$ cat config.mk
export PLATFORM = ihp-sg13g2
export DESIGN_NAME = ddr_ctrl_arbit_flat
export DESIGN_NICKNAME = d
export VERILOG_FILES = /design/src/rtl/ddr_ctrl_arbit_if.sv /design/src/rtl/ddr_ctrl_arbit.sv /design/src/flat_wrapper.sv
export SDC_FILE = /design/constraint.sdc
export NUM_CORES = 1
export LEC_CHECK = 0
export CAP_MARGIN = 0
export CORE_MARGIN = 20
export CORE_UTILIZATION = 35
export CTS_BUF_LIST = sg13g2_buf_8
export DETAILED_ROUTE_END_ITERATION = 10
export DONT_BUFFER_PORTS = 1
export GPL_TIMING_DRIVEN = 0
export PLACE_DENSITY_LB_ADDON = 0.08
export SYNTH_ARGS = -nofsm -noshare
export SYNTH_HDL_FRONTEND = slang
export SYNTH_SLANG_ARGS = --single-unit
export TNS_END_PERCENT = 100
$ cat constraint.sdc
create_clock -name sys_clk -period 0.8 [get_ports sys_clk]
set_input_delay 0.12 -clock sys_clk [delete_from_list [all_inputs] [get_ports sys_clk]]
set_output_delay 0.12 -clock sys_clk [all_outputs]
set_load 0.05 [all_outputs]
$ cat src/rtl/ddr_ctrl_arbit_if.sv
// Engine-side bus of the SDRAM command arbiter: per-engine request/end/command
// inputs, grant outputs and the muxed device command/address pins.
interface ddr_ctrl_arbit_if #(
  parameter int unsigned ADDR_WIDTH = 13,
  parameter int unsigned BA_WIDTH   = 2
);
  logic                  init_end_i;
  logic [3:0]            init_cmd_i;
  logic [BA_WIDTH-1:0]   init_ba_i;
  logic [ADDR_WIDTH-1:0] init_addr_i;

  logic                  aref_req_i;
  logic                  aref_end_i;
  logic [3:0]            aref_cmd_i;
  logic [BA_WIDTH-1:0]   aref_ba_i;
  logic [ADDR_WIDTH-1:0] aref_addr_i;
  logic                  aref_en_o;

  logic                  wr_req_i;
  logic                  wr_end_i;
  logic [3:0]            wr_cmd_i;
  logic [BA_WIDTH-1:0]   wr_ba_i;
  logic [ADDR_WIDTH-1:0] wr_addr_i;
  logic                  wr_en_o;

  logic                  rd_req_i;
  logic                  rd_end_i;
  logic [3:0]            rd_cmd_i;
  logic [BA_WIDTH-1:0]   rd_ba_i;
  logic [ADDR_WIDTH-1:0] rd_addr_i;
  logic                  rd_en_o;

  logic                  sdram_cs_n;
  logic                  sdram_ras_n;
  logic                  sdram_cas_n;
  logic                  sdram_we_n;
  logic [BA_WIDTH-1:0]   sdram_ba;
  logic [ADDR_WIDTH-1:0] sdram_addr;

  // Engines and device side
  modport master (
    output init_end_i, init_cmd_i, init_ba_i, init_addr_i,
    output aref_req_i, aref_end_i, aref_cmd_i, aref_ba_i, aref_addr_i,
    output wr_req_i, wr_end_i, wr_cmd_i, wr_ba_i, wr_addr_i,
    output rd_req_i, rd_end_i, rd_cmd_i, rd_ba_i, rd_addr_i,
    input  aref_en_o, wr_en_o, rd_en_o,
    input  sdram_cs_n, sdram_ras_n, sdram_cas_n, sdram_we_n, sdram_ba, sdram_addr
  );

  // Arbiter side
  modport slave (
    input  init_end_i, init_cmd_i, init_ba_i, init_addr_i,
    input  aref_req_i, aref_end_i, aref_cmd_i, aref_ba_i, aref_addr_i,
    input  wr_req_i, wr_end_i, wr_cmd_i, wr_ba_i, wr_addr_i,
    input  rd_req_i, rd_end_i, rd_cmd_i, rd_ba_i, rd_addr_i,
    output aref_en_o, wr_en_o, rd_en_o,
    output sdram_cs_n, sdram_ras_n, sdram_cas_n, sdram_we_n, sdram_ba, sdram_addr
  );
endinterface

$ cat src/rtl/ddr_ctrl_arbit.sv
// SDRAM command arbiter: one engine granted at a time, refresh first, NOP between grants.
// Define DDR_ARB_RD_FIRST_EN to rank read above write (default: write above read).
module ddr_ctrl_arbit #(
  parameter int unsigned ADDR_WIDTH = 13,
  parameter int unsigned BA_WIDTH   = 2
) (
  input logic            sys_clk,
  input logic            sys_rst_n,
  ddr_ctrl_arbit_if.slave bus
);

  typedef enum logic [2:0] {
    INIT  = 3'd0,
    ARBIT = 3'd1,
    AREF  = 3'd2,
    WRITE = 3'd3,
    READ  = 3'd4
  } state_t;

  state_t r_state;
  logic   r_aref_en;
  logic   r_wr_en;
  logic   r_rd_en;

  // Grants are registered with the next state so they always equal its decode.
  always_ff @(posedge sys_clk) begin
    if (!sys_rst_n) begin
      r_state   <= INIT;
      r_aref_en <= 1'b0;
      r_wr_en   <= 1'b0;
      r_rd_en   <= 1'b0;
    end else begin
      r_aref_en <= 1'b0;
      r_wr_en   <= 1'b0;
      r_rd_en   <= 1'b0;
      case (r_state)
        INIT: begin
          if (bus.init_end_i) r_state <= ARBIT;
        end
        ARBIT: begin
          if (bus.aref_req_i) begin
            r_state   <= AREF;
            r_aref_en <= 1'b1;
          end
`ifdef DDR_ARB_RD_FIRST_EN
          else if (bus.rd_req_i) begin
            r_state <= READ;
            r_rd_en <= 1'b1;
          end else if (bus.wr_req_i) begin
            r_state <= WRITE;
            r_wr_en <= 1'b1;
          end
`else
          else if (bus.wr_req_i) begin
            r_state <= WRITE;
            r_wr_en <= 1'b1;
          end else if (bus.rd_req_i) begin
            r_state <= READ;
            r_rd_en <= 1'b1;
          end
`endif
        end
        AREF: begin
          if (bus.aref_end_i) r_state <= ARBIT;
          else                r_aref_en <= 1'b1;
        end
        WRITE: begin
          if (bus.wr_end_i) r_state <= ARBIT;
          else              r_wr_en <= 1'b1;
        end
        READ: begin
          if (bus.rd_end_i) r_state <= ARBIT;
          else              r_rd_en <= 1'b1;
        end
        default: r_state <= INIT;
      endcase
    end
  end

  assign bus.aref_en_o = r_aref_en;
  assign bus.wr_en_o   = r_wr_en;
  assign bus.rd_en_o   = r_rd_en;

  logic [3:0]            w_cmd;
  logic [BA_WIDTH-1:0]   w_ba;
  logic [ADDR_WIDTH-1:0] w_addr;

  always_comb begin
    w_cmd  = 4'b0111;
    w_ba   = '1;
    w_addr = '1;
    case (r_state)
      INIT: begin
        w_cmd  = bus.init_cmd_i;
        w_ba   = bus.init_ba_i;
        w_addr = bus.init_addr_i;
      end
      AREF: begin
        w_cmd  = bus.aref_cmd_i;
        w_ba   = bus.aref_ba_i;
        w_addr = bus.aref_addr_i;
      end
      WRITE: begin
        w_cmd  = bus.wr_cmd_i;
        w_ba   = bus.wr_ba_i;
        w_addr = bus.wr_addr_i;
      end
      READ: begin
        w_cmd  = bus.rd_cmd_i;
        w_ba   = bus.rd_ba_i;
        w_addr = bus.rd_addr_i;
      end
      default: ;
    endcase
  end

  assign bus.sdram_cs_n  = w_cmd[3];
  assign bus.sdram_ras_n = w_cmd[2];
  assign bus.sdram_cas_n = w_cmd[1];
  assign bus.sdram_we_n  = w_cmd[0];
  assign bus.sdram_ba    = w_ba;
  assign bus.sdram_addr  = w_addr;

endmodule

$ cat src/flat_wrapper.sv
// flat-port wrapper written by rule: the top's interface ports become plain ports
module ddr_ctrl_arbit_flat 
#(
  parameter int unsigned ADDR_WIDTH = 13,
  parameter int unsigned BA_WIDTH   = 2
)
  (sys_clk, sys_rst_n, bus_init_end_i, bus_init_cmd_i, bus_init_ba_i, bus_init_addr_i, bus_aref_req_i, bus_aref_end_i, bus_aref_cmd_i, bus_aref_ba_i, bus_aref_addr_i, bus_wr_req_i, bus_wr_end_i, bus_wr_cmd_i, bus_wr_ba_i, bus_wr_addr_i, bus_rd_req_i, bus_rd_end_i, bus_rd_cmd_i, bus_rd_ba_i, bus_rd_addr_i, bus_aref_en_o, bus_wr_en_o, bus_rd_en_o, bus_sdram_cs_n, bus_sdram_ras_n, bus_sdram_cas_n, bus_sdram_we_n, bus_sdram_ba, bus_sdram_addr);
  ddr_ctrl_arbit_if #(.ADDR_WIDTH(ADDR_WIDTH), .BA_WIDTH(BA_WIDTH)) bus_i ();
  input logic sys_clk;
  input logic sys_rst_n;
  input wire logic [$bits(bus_i.init_end_i)-1:0] bus_init_end_i;
  input wire logic [$bits(bus_i.init_cmd_i)-1:0] bus_init_cmd_i;
  input wire logic [$bits(bus_i.init_ba_i)-1:0] bus_init_ba_i;
  input wire logic [$bits(bus_i.init_addr_i)-1:0] bus_init_addr_i;
  input wire logic [$bits(bus_i.aref_req_i)-1:0] bus_aref_req_i;
  input wire logic [$bits(bus_i.aref_end_i)-1:0] bus_aref_end_i;
  input wire logic [$bits(bus_i.aref_cmd_i)-1:0] bus_aref_cmd_i;
  input wire logic [$bits(bus_i.aref_ba_i)-1:0] bus_aref_ba_i;
  input wire logic [$bits(bus_i.aref_addr_i)-1:0] bus_aref_addr_i;
  input wire logic [$bits(bus_i.wr_req_i)-1:0] bus_wr_req_i;
  input wire logic [$bits(bus_i.wr_end_i)-1:0] bus_wr_end_i;
  input wire logic [$bits(bus_i.wr_cmd_i)-1:0] bus_wr_cmd_i;
  input wire logic [$bits(bus_i.wr_ba_i)-1:0] bus_wr_ba_i;
  input wire logic [$bits(bus_i.wr_addr_i)-1:0] bus_wr_addr_i;
  input wire logic [$bits(bus_i.rd_req_i)-1:0] bus_rd_req_i;
  input wire logic [$bits(bus_i.rd_end_i)-1:0] bus_rd_end_i;
  input wire logic [$bits(bus_i.rd_cmd_i)-1:0] bus_rd_cmd_i;
  input wire logic [$bits(bus_i.rd_ba_i)-1:0] bus_rd_ba_i;
  input wire logic [$bits(bus_i.rd_addr_i)-1:0] bus_rd_addr_i;
  output wire logic [$bits(bus_i.aref_en_o)-1:0] bus_aref_en_o;
  output wire logic [$bits(bus_i.wr_en_o)-1:0] bus_wr_en_o;
  output wire logic [$bits(bus_i.rd_en_o)-1:0] bus_rd_en_o;
  output wire logic [$bits(bus_i.sdram_cs_n)-1:0] bus_sdram_cs_n;
  output wire logic [$bits(bus_i.sdram_ras_n)-1:0] bus_sdram_ras_n;
  output wire logic [$bits(bus_i.sdram_cas_n)-1:0] bus_sdram_cas_n;
  output wire logic [$bits(bus_i.sdram_we_n)-1:0] bus_sdram_we_n;
  output wire logic [$bits(bus_i.sdram_ba)-1:0] bus_sdram_ba;
  output wire logic [$bits(bus_i.sdram_addr)-1:0] bus_sdram_addr;
  assign bus_i.init_end_i = bus_init_end_i;
  assign bus_i.init_cmd_i = bus_init_cmd_i;
  assign bus_i.init_ba_i = bus_init_ba_i;
  assign bus_i.init_addr_i = bus_init_addr_i;
  assign bus_i.aref_req_i = bus_aref_req_i;
  assign bus_i.aref_end_i = bus_aref_end_i;
  assign bus_i.aref_cmd_i = bus_aref_cmd_i;
  assign bus_i.aref_ba_i = bus_aref_ba_i;
  assign bus_i.aref_addr_i = bus_aref_addr_i;
  assign bus_i.wr_req_i = bus_wr_req_i;
  assign bus_i.wr_end_i = bus_wr_end_i;
  assign bus_i.wr_cmd_i = bus_wr_cmd_i;
  assign bus_i.wr_ba_i = bus_wr_ba_i;
  assign bus_i.wr_addr_i = bus_wr_addr_i;
  assign bus_i.rd_req_i = bus_rd_req_i;
  assign bus_i.rd_end_i = bus_rd_end_i;
  assign bus_i.rd_cmd_i = bus_rd_cmd_i;
  assign bus_i.rd_ba_i = bus_rd_ba_i;
  assign bus_i.rd_addr_i = bus_rd_addr_i;
  assign bus_aref_en_o = bus_i.aref_en_o;
  assign bus_wr_en_o = bus_i.wr_en_o;
  assign bus_rd_en_o = bus_i.rd_en_o;
  assign bus_sdram_cs_n = bus_i.sdram_cs_n;
  assign bus_sdram_ras_n = bus_i.sdram_ras_n;
  assign bus_sdram_cas_n = bus_i.sdram_cas_n;
  assign bus_sdram_we_n = bus_i.sdram_we_n;
  assign bus_sdram_ba = bus_i.sdram_ba;
  assign bus_sdram_addr = bus_i.sdram_addr;
  ddr_ctrl_arbit #(.ADDR_WIDTH(ADDR_WIDTH), .BA_WIDTH(BA_WIDTH)) u_core (.sys_clk(sys_clk), .sys_rst_n(sys_rst_n), .bus(bus_i));
endmodule
### After elaboration in Yosys (flattened, before gate mapping)

Index checks and enable logic that the tools add are counted.

| storage, ports and cells | value |
|---|---|
| input port bits | 85 |
| bits in registers | 6 |
| output and inout port bits | 22 |

| operators by class | value |
|---|---|
| equal/unequal tests | 9 |
| reduce and logical (&&, ||, !) cells | 2 |
| mux-type cells | 23 |

Operators with widths:

| cell | count |
|---|---|
| one-hot mux 13 bit (4 select lines) | 1 |
| 2-to-1 mux 3 bit | 7 |
| one-hot mux 4 bit (4 select lines) | 1 |
| one-hot mux 3 bit (5 select lines) | 1 |
| 2-to-1 mux 1 bit | 9 |
| inequality test 2 bit, second input constant | 4 |
| one-hot mux 2 bit (4 select lines) | 1 |
| == test 3 x 2 -> 1 bit, second input constant | 2 |
| one-hot mux 1 bit (2 select lines) | 3 |
| AND reduction 5 bit | 1 |
| inequality test 4 bit, second input constant | 1 |
| == test 3 x 1 -> 1 bit, second input constant | 1 |
| == test 3 bit, second input constant | 1 |
| zero test 3 bit | 1 |

### Depth between registers and ports, before layout

Gate-level depths: netlist of run 1.

| depth | value |
|---|---|
| depth in word-level cells | 4 |
| depth in mapped cells | 5 |

### Worst setup path before layout of run 1

No wires, ideal clock.

| path | value |
|---|---|
| path kind | flip-flop to output port |
| start point | register u_core.r_state[0] |
| end point | output bus_sdram_cs_n |
| data arrival time | 0.883 ns |
| data required time | 0.680 ns |
| path slack | -0.203 ns |
| path buffers | 2 |
| cell stages (with the launch flop) | 6 |
| path through | dfrbpq_1 buf_8 nor2_2 buf_8 a22oi_1 o21ai_1 |

| on the way | value |
|---|---|
| cells in the longest elaborated chain, start to end | 2 |
| elaborated cells between the ends (all ways) | 5 |

RTL lines:

| what | line | source |
|---|---|---|
| from (decl) | ddr_ctrl_arbit.sv:20 | `state_t r_state;` |
| from (signal assigned) | ddr_ctrl_arbit.sv:28 | `r_state <= INIT;` |
| from (signal assigned) | ddr_ctrl_arbit.sv:38 | `if (bus.init_end_i) r_state <= ARBIT;` |
| from (signal assigned) | ddr_ctrl_arbit.sv:42 | `r_state <= AREF;` |
| == test 3 bit (tied with other cells) | ddr_ctrl_arbit.sv:92 | `case (r_state)` |
| one-hot mux 4 bit (4 select lines) * | ddr_ctrl_arbit.sv:92 |  |
| to (decl) | flat_wrapper.sv:33 | `output wire logic [$bits(bus_i.sdram_cs_n)-1:0] bus_sdram_cs_n;` |

Mark *: on every way between the ends. The rest lies on a longest branch, timed or not.

### Worst setup path in the final report of run 1

| path | value |
|---|---|
| start point | register u_core.r_state[2] |
| end point | output bus_sdram_addr[3] |

| on the way | value |
|---|---|
| cells in the longest elaborated chain, start to end | 2 |
| elaborated cells between the ends (all ways) | 5 |

RTL lines:

| what | line | source |
|---|---|---|
| == test 3 bit (tied with other cells) | ddr_ctrl_arbit.sv:92 |  |
| one-hot mux 13 bit (4 select lines) * | ddr_ctrl_arbit.sv:92 |  |
| to (decl) | flat_wrapper.sv:38 | `output wire logic [$bits(bus_i.sdram_addr)-1:0] bus_sdram_addr;` |

Marked as above.

==> metrics.yaml, run 1 <==
layout-drive-gt1-share_pct: 24.16
synth_ff_type: "dfrbpq_1"
grt_max_degree: 9
clk_path_buf_depth: 2
final_common_cell: "nand2b_1"
critPathLaunchType: "flip-flop"
syn-cell-area_um2: 1720
wl_per_cell_um: 36.22
slew_headroom_pct: 76.43
pwr-share-seq_pct: 21.8
worstPathArrival_ns: 1.09
netlist.area_leader.share_pct: 22.16
power_density_nw_per_um2: 846.8
viasPerCell: 6.449
ys_ff_latch: 6
total_power_uw: 2154
core_um2: 4473
cp_max_fo: 8
fmax_mhz: 827.8
ant_nets: 0
nets: 265
numCtsBuffers: 3
grt-ovfl-total: 0
root_buffer: "buf_8"
port_buffers: 0
clkTransAtPathRegs_ns: 0.02
hpwl_um: 5370
worst_pin_slew_ns: 0.5911
worstPathRequired_ns: 0.68
dieArea_um2: 12120
p_leak_uw: 0.1526
grt_pass1_vias: 1122
drv_fanout: 0
area_growth_pct: 47.89
p_sw_uw: 824.3
ys_warn_count: 1
rows: 17
clkPwrFrac_pct: 17.0
die_w_um: 110.1
hold_viol: 0
seq_area_frac_synth_pct: 17.10
synth_cell_type_count: 23
setup_violations: 23
num_io_pins: 107
fin_crit_sh_pct: 151.0
antenna_found_initial: 0
start_util_pct: 38.46
path_class: "reg -> out"
postRouteWirelength_um: 6448
clock-sinks: 6
max_cap_violations: 0
rsz0062_at_grt: "yes"
irDropWorstVdd_mv: 5.151
cts_hold_buf: 0
slowest_stage: "a22oi_1"
fin_crit_ns: 1.208
place_congestion: 0.6229
maxSlewViolCount: 0
p_int_uw: 1330
cts_max_level: 1
drt_iter0_markers: 93
power_frac_comb_pct: 61.2
ys_top_cells_by_area: "nand2b_1 22%, o21ai_1 21%, dfrbpq_1 17%"
worst_path_most_repeated_cell: "buf_16"
track_usage_pct: 6.813
yosysTopAreaCell: "nand2b_1"
mostFrequentLayoutCells: "42 x nand2b_1, 39 x o21ai_1, 20 x a22oi_1"
tns_ns: -7.645
status: "finished, violations left"
vias: 1148
violations: "negative setup slack"
switching_share_pct: 38.27
grt_pass1_wl_um: 8755
slowest_delay_ns: 0.40
crit_chain: "nor2b_2, buf_16, buf_16, buf_16, a22oi_1"
hold_path_class: "in -> reg"
drc_errors: 0
n_tap_cell: 0
netlist_instances: 147
antenna_cells: 0
worstSkewPairLatency_ns: 0.12
cts_tree: "built"
fin_worst_skew_ns: 0.001180
drt_pass1_iterations: 4
avgSynthCellArea_um2: 11.70
end_kind: "output pin"
layout_setup_ws_ns: -0.4080
die_height_um: 110.1
critical path, delay by kind of cell (launching register included):
kind,cells,cell delay (ns)
buf+inv,3,0.23
flops,1,0.25
compound gates,1,0.40
simple gates,1,0.09
power by group through the flow:
stage	clock network (uW)	registers (uW)	logic [uW]
global route	379	472	1380
finish	366	470	1320
CTS	370	468	1270
detailed placement	0	460	957
global placement	0	460	910
floorplan	0	458	804
cells by family after synthesis:
kind of cell	Yosys count	synth area share [%]
AOI/OAI and AO/OA	65	36.89
and+or+nand+nor	55	29.97
buffers and inverters	17	12.45
DFF	6	17.10
muxes	3	3.166
other	1	0.4221
worst paths after layout:
kind	start	end	slack, ns	cells past startpoint
setup / recovery	u_core.r_state[2]$_SDFFE_PN0P_	bus_sdram_addr[3]	-0.41	5
hold reg to reg	u_core.r_state[1]$_SDFFE_PN0P_	u_core.bus.aref_en_o$_SDFF_PN0_	0.45	3
setup reg to reg	u_core.r_state[0]$_SDFFE_PN0P_	u_core.bus.rd_en_o$_SDFF_PN0_	-0.22	7
hold / removal	sys_rst_n	u_core.r_state[0]$_SDFFE_PN0P_	0.09	2
synth_stat cells (3+ instances only):
master / number
buf_4: 4
a22oi_1: 20
nand3b_1: 3
buf_8: 3
o21ai_1: 39
mux2_1: 3
nor2_1: 3
buf_2: 8
nand2b_1: 42
dfrbpq_1: 6
a21oi_1: 4
per-stage QoR:
stage / std cells / util [%] / setup slack, ns / cell area (um^2) / hold slack [ns]
2_1_floorplan: 152 / - / -0.2031 / 1818 / 0.2031
3_3_place_gp: 152 / 40.65 / -0.2882 / 1818 / 0.2159
3_5_place_dp: 167 / 43.08 / -0.7483 / 1927 / 0.2172
4_1_cts: 175 / 55.09 / -0.3775 / 2464 / 0.09144
5_1_grt: 178 / 56.88 / -0.4394 / 2544 / 0.09333
6_report: 178 / 56.88 / -0.4080 / 2544 / 0.09388
state kept, by name (all words and copies together) (netlist names):
signal,count
u_core.r_state,3
u_core.bus.aref_en_o,1
u_core.bus.wr_en_o,1
u_core.bus.rd_en_o,1
per-layer routing:
| layer | GRT usage [%] | wire [um] |
|---|---|---|
| Metal2 | 17.36 | 3391 |
| Metal5 | 0 | 0 |
| Metal4 | 0 | 214 |
| Metal3 | 10.72 | 2842 |
repair_timing:
action	in CTS	in global routing
setup buffers	8	4
setup endpoints to repair	25	24
pin swaps	19	13
gates resized for setup	61	9
layout make-up:
cell class,count,area (um^2)
Buffer,12,301.2
Clock buffer,3,70.76
Fill cell,238,1929
Inverter,2,12.70
Multi-Input combinational cell,123,1217
Sequential cell,6,299.4
Tie cell,6,43.55
Timing Repair Buffer,26,598.8
Note: power is estimated with default switching activity, not from simulation.
==> run 2: changes to the inputs <==
Settings changed: CELL_PAD_IN_SITES_DETAIL_PLACEMENT set to 0, CELL_PAD_IN_SITES_GLOBAL_PLACEMENT set to 2, CORE_UTILIZATION 35 to 32.
==> run 2 against run 1 <==
  * The flow still finishes with violations (negative setup slack)
  * Worst hold slack got worse by 0.0080 ns
  * Utilization fell by 3.3 points
  * Clock power barely moved
  * Cell area rose by 4.6%
  * Clock skew barely moved
  * Sequential cell count did not move
  * Register-to-register slack improved by 0.08 ns
  * Sequential power fell by 1%
  * Global-route usage barely moved
  * Maximum frequency fell by 1.4%
  * Via count rose by 4.8%
  * Clock-buffer cell count did not move
  * Critical path type unchanged
  * Critical endpoint is now bus_sdram_cs_n
  * Largest cell class unchanged
  * Largest power group unchanged
==> metrics.yaml, run 2 (synthesized netlist as in run 1, its figures left out) <==
worst_path_most_repeated_cell: "buf_16"
crit_chain: "buf_16, nor2_2, buf_8, buf_16, a22oi_1, o21ai_1"
fin_crit_sh_pct: 153.1
rrSetupSlack_ns: -0.14
hold_path_class: "in -> reg"
power_density_nw_per_um2: 830.7
fin_area_um2: 2660
wl_metal3_um: 3188
cp_max_fo: 5
root_buffer: "buf_8"
grt_max_degree: 9
drt_pass1_iterations: 4
largest_register_ffs: 3
fin_worst_skew_ns: 0.001266
grt-ovfl-total: 0
antenna_found_initial: 0
core_um2: 4964
path_class: "reg -> out"
worstPathArrival_ns: 1.10
hpwl_um: 5633
reg2regPathDepth: 7
hold-worst-slack_ns: 0.08592
critPathLaunchType: "flip-flop"
rows: 18
worstPathRequired_ns: 0.68
status: "finished, violations left"
grt_pass1_vias: 1177
drc_errors: 0
metal4_length_um: 95
max_cap_violations: 0
violations: "negative setup slack"
place_congestion: 0.6274
hold_viol: 0
irDropWorstVdd_mv: 3.806
clock-sinks: 6
clkTransAtPathRegs_ns: 0.02
p_leak_uw: 0.1741
end_kind: "output pin"
n_tap_cell: 0
start_util_pct: 34.65
postRouteWirelength_um: 6890
hold_path_end: "u_core.r_state[0]$_SDFFE_PN0P_"
clk_path_buf_depth: 2
rsz0062_at_grt: "yes"
antenna_cells: 0
layout-drive-gt1-share_pct: 26.09
rr_startpoint: "u_core.r_state[0]$_SDFFE_PN0P_"
hold_path_depth: 2
fin_crit_ns: 1.225
min-delay-start: "sys_rst_n"
slowest_delay_ns: 0.44
track_usage_pct: 6.827
placed_cell_area_um2: 1927
slew_headroom_pct: 78.30
dieArea_um2: 12840
wl_metal2_um: 3607
slowest_stage: "o21ai_1"
crit_family: "compound AO/OA/AOI/OAI gates"
die_height_um: 113.3
grt_pass1_wl_um: 9122
viasPerCell: 6.538
nets: 271
drt_iter0_markers: 40
port_buffers: 0
maxSlewViolCount: 0
fmax_mhz: 816.5
ant_nets: 0
drv_fanout: 0
area_growth_pct: 54.64
worstReg2RegEnd: "u_core.r_state[0]$_SDFFE_PN0P_"
die_w_um: 113.3
num_io_pins: 107
setup_violations: 24
layout_setup_ws_ns: -0.4247
wl_per_cell_um: 37.45
cts_max_level: 1
numCtsBuffers: 3
top_register: "u_core.r_state"
mostFrequentLayoutCells: "41 x nand2b_1, 39 x o21ai_1, 20 x a22oi_1"
worst_pin_slew_ns: 0.5440
worst-path-buf-inv: 3
cts_tree: "built"
worstSkewPairLatency_ns: 0.12
vias: 1203
final_common_cell: "nand2b_1"
run 2: how the worst max path moves through the flow:
stage	start	endpoint	depth (start not counted)
final	u_core.r_state[0]$_SDFFE_PN0P_	bus_sdram_cs_n	6
after global routing	u_core.r_state[2]$_SDFFE_PN0P_	bus_sdram_addr[3]	6
after CTS	u_core.r_state[0]$_SDFFE_PN0P_	bus_sdram_cs_n	6
after detailed placement	u_core.r_state[2]$_SDFFE_PN0P_	bus_sdram_addr[6]	8
after global placement	u_core.r_state[0]$_SDFFE_PN0P_	bus_sdram_cs_n	5
after floorplan	u_core.r_state[0]$_SDFFE_PN0P_	bus_sdram_cs_n	5
run 2: per-layer routing:
metal,GRT usage [%],share of wire (%),vias to the layer above
Metal3,11.36,46,22
Metal5,0,0,-
Metal2,16.58,52,577
Metal4,0,1.4,0
Metal1,-,-,604
run 2: final cells by class:
class,count,area [um^2]
Buffer,9,203.2
Clock buffer,3,70.76
Fill cell,291,2304
Inverter,2,16.33
Multi-Input combinational cell,123,1230
Sequential cell,6,299.4
Tie cell,6,43.55
Timing Repair Buffer,35,796.5
run 2: metrics by stage:
| stage | total power, uW | setup TNS, ns | worst slack (ns) | instances | util (%) |
|---|---|---|---|---|---|
| after floorplan | 1262 | -2.075 | -0.2031 | 152 | - |
| after global placement | 1378 | -3.700 | -0.2696 | 152 | 36.62 |
| after detailed placement | 1427 | -14.31 | -0.7715 | 167 | 38.82 |
| after CTS | 2097 | -7.748 | -0.4548 | 180 | 48.98 |
| after global routing | 2299 | -8.954 | -0.4766 | 184 | 53.58 |
| final | 2210 | -7.828 | -0.4247 | 184 | 53.58 |
run 2: what timing repair did:
| item | 4_1_cts | 5_1_grt |
|---|---|---|
| endpoints found under the setup margin | 25 | 25 |
| gates resized for setup | 59 | 25 |
| setup buffers | 16 | 5 |
| hold buffers | 0 | 0 |
| pin swaps | 17 | 16 |
run 2: report_power, final:
group,internal [uW],switching (uW),total [uW]
logic,644,732,1380
clock network,275,94.3,369
registers,441,23.5,465
==> run 3: changes to the inputs <==
Settings changed: SETUP_SLACK_MARGIN set to 0.3.
==> run 3 against run 2 <==
  * The run still ends with negative setup slack unresolved
  * Die area unchanged
  * Maximum frequency is 2.9% lower
  * Non-clock buffer count fell by 6
  * Register-to-register slack improved by 0.10 ns
  * First-iteration DRC count grew 35%
  * Sequential share of layout area is 0.47 points higher
  * Via count decreased by 6.7%
  * Total power fell by 3.9%
  * Worst hold slack better by 0.0081 ns
  * Utilization is 1.5 points lower
  * Clock power up 3%
==> metrics.yaml, run 3 (synthesized netlist as in run 1, its figures left out) <==
status: "finished, violations left"
violations: "negative setup slack"
drt_pass1_iterations: 4
worstPathRequired_ns: 0.68
area_growth_pct: 50.21
drt_iter0_markers: 54
worstSkewPairLatency_ns: 0.12
n_tap_cell: 0
clkTransAtPathRegs_ns: 0.02
grt_pass1_vias: 1170
max_cap_violations: 0
slew_headroom_pct: 77.01
clock-sinks: 6
drc_errors: 0
grt_max_degree: 9
port_buffers: 0
hpwl_um: 5558
hold_path_class: "in -> reg"
postRouteWirelength_um: 6580
grt_pass1_wl_um: 9201
clk_path_buf_depth: 2
utilization_pct: 52.05
fin_crit_ns: 1.262
place_congestion: 0.5943
die_w_um: 113.3
largest_register_ffs: 3
setup_violations: 25
nets: 265
cts_tree: "built"
p_leak_uw: 0.1774
cp_max_fo: 8
fin_area_um2: 2584
multi_input_area_um2: 1245
fmax_mhz: 792.6
die_height_um: 113.3
root_buffer: "buf_8"
irDropWorstVdd_mv: 3.610
worst_pin_slew_ns: 0.5764
start_util_pct: 34.65
end_kind: "output pin"
path_class: "reg -> out"
rsz0062_at_grt: "yes"
top_register: "u_core.r_state"
final_common_cell: "nand2b_1"
total_power_uw: 2124
vias: 1123
layout-drive-gt1-share_pct: 29.61
cts_hold_buf: 0
viasPerCell: 6.274
dieArea_um2: 12840
cts_max_level: 1
n_fill_cell: 292
core_um2: 4964
maxSlewViolCount: 0
antenna_found_initial: 0
regArea_um2: 303.0
mostFrequentLayoutCells: "41 x nand2b_1, 39 x o21ai_1, 20 x a22oi_1"
placed_cell_area_um2: 1952
worstPathArrival_ns: 1.14
hold_viol: 0
numCtsBuffers: 3
num_io_pins: 107
drv_fanout: 0
track_usage_pct: 6.926
grt-ovfl-total: 0
fin_worst_skew_ns: 0.0002179
antenna_cells: 0
power_density_nw_per_um2: 822.1
layout_setup_ws_ns: -0.4616
wl_per_cell_um: 36.76
fin_crit_sh_pct: 157.7
ant_nets: 0
critPathLaunchType: "flip-flop"
rows: 18
-- run 3: changes by cell type in the layout (fill, tap and decap cells not counted), sizes merged --
cell / change
buf: -6
inv: +1
-- run 3: report_power, final --
part	switching [uW]	internal, uW
registers	20.2	441
logic	714	570
clock network	100	279
-- run 3: what timing repair did --
| item | CTS | global route |
|---|---|---|
| setup endpoints to repair | 28 | 28 |
| gates resized for setup | 60 | 9 |
| setup buffers | 8 | 0 |
| pin swaps | 22 | 8 |
-- run 3: worst paths after layout --
path                                       start                             end  slack, ns  depth (start not counted)
setup / recovery  u_core.r_state[2]$_SDFFE_PN0P_               bus_sdram_addr[3]      -0.46                          8
setup reg to reg  u_core.r_state[0]$_SDFFE_PN0P_  u_core.r_state[1]$_SDFFE_PN0P_      -0.04                          6
hold / removal                         sys_rst_n  u_core.r_state[0]$_SDFFE_PN0P_       0.09                          2
hold reg to reg   u_core.r_state[1]$_SDFFE_PN0P_  u_core.r_state[0]$_SDFFE_PN0P_       0.45                          4
-- run 3: cell type report --
class	instances	area share, %
tie cells	6	1.685
flip-flops and latches	6	11.73
clock inverters	1	0.2107
multi-input cells	123	48.17
clock buffers	3	2.739
inverters	2	0.9129
plain buffers	15	12.99
repair buffers	23	21.56
-- run 3: per-stage QoR --
stage	setup TNS, ns	hold slack (ns)	worst slack [ns]	cells
5_1_grt	-9.323	0.09281	-0.4973	179
3_3_place_gp	-3.712	0.2112	-0.2856	152
3_5_place_dp	-12.97	0.2179	-0.7798	167
6_report	-8.381	0.09400	-0.4616	179
4_1_cts	-8.921	0.08660	-0.4794	179
2_1_floorplan	-2.095	0.2031	-0.1987	152
-- run 3: layer usage --
| metal | part of all wire, % | wire, um | track usage (%) |
|---|---|---|---|
| Metal5 | 0 | 0 | 0 |
| Metal4 | 3.3 | 219 | 0.6114 |
| Metal3 | 44 | 2871 | 10.76 |
| Metal2 | 53 | 3489 | 17.23 |
-- run 3: critical path: stages, from the launching register on --
cell      delay [ns]
dfrbpq_2        0.18
buf_8           0.07
buf_16          0.07
nor2b_2         0.03
buf_8           0.08
buf_16          0.07
buf_16          0.07
buf_16          0.07
a22oi_1         0.38
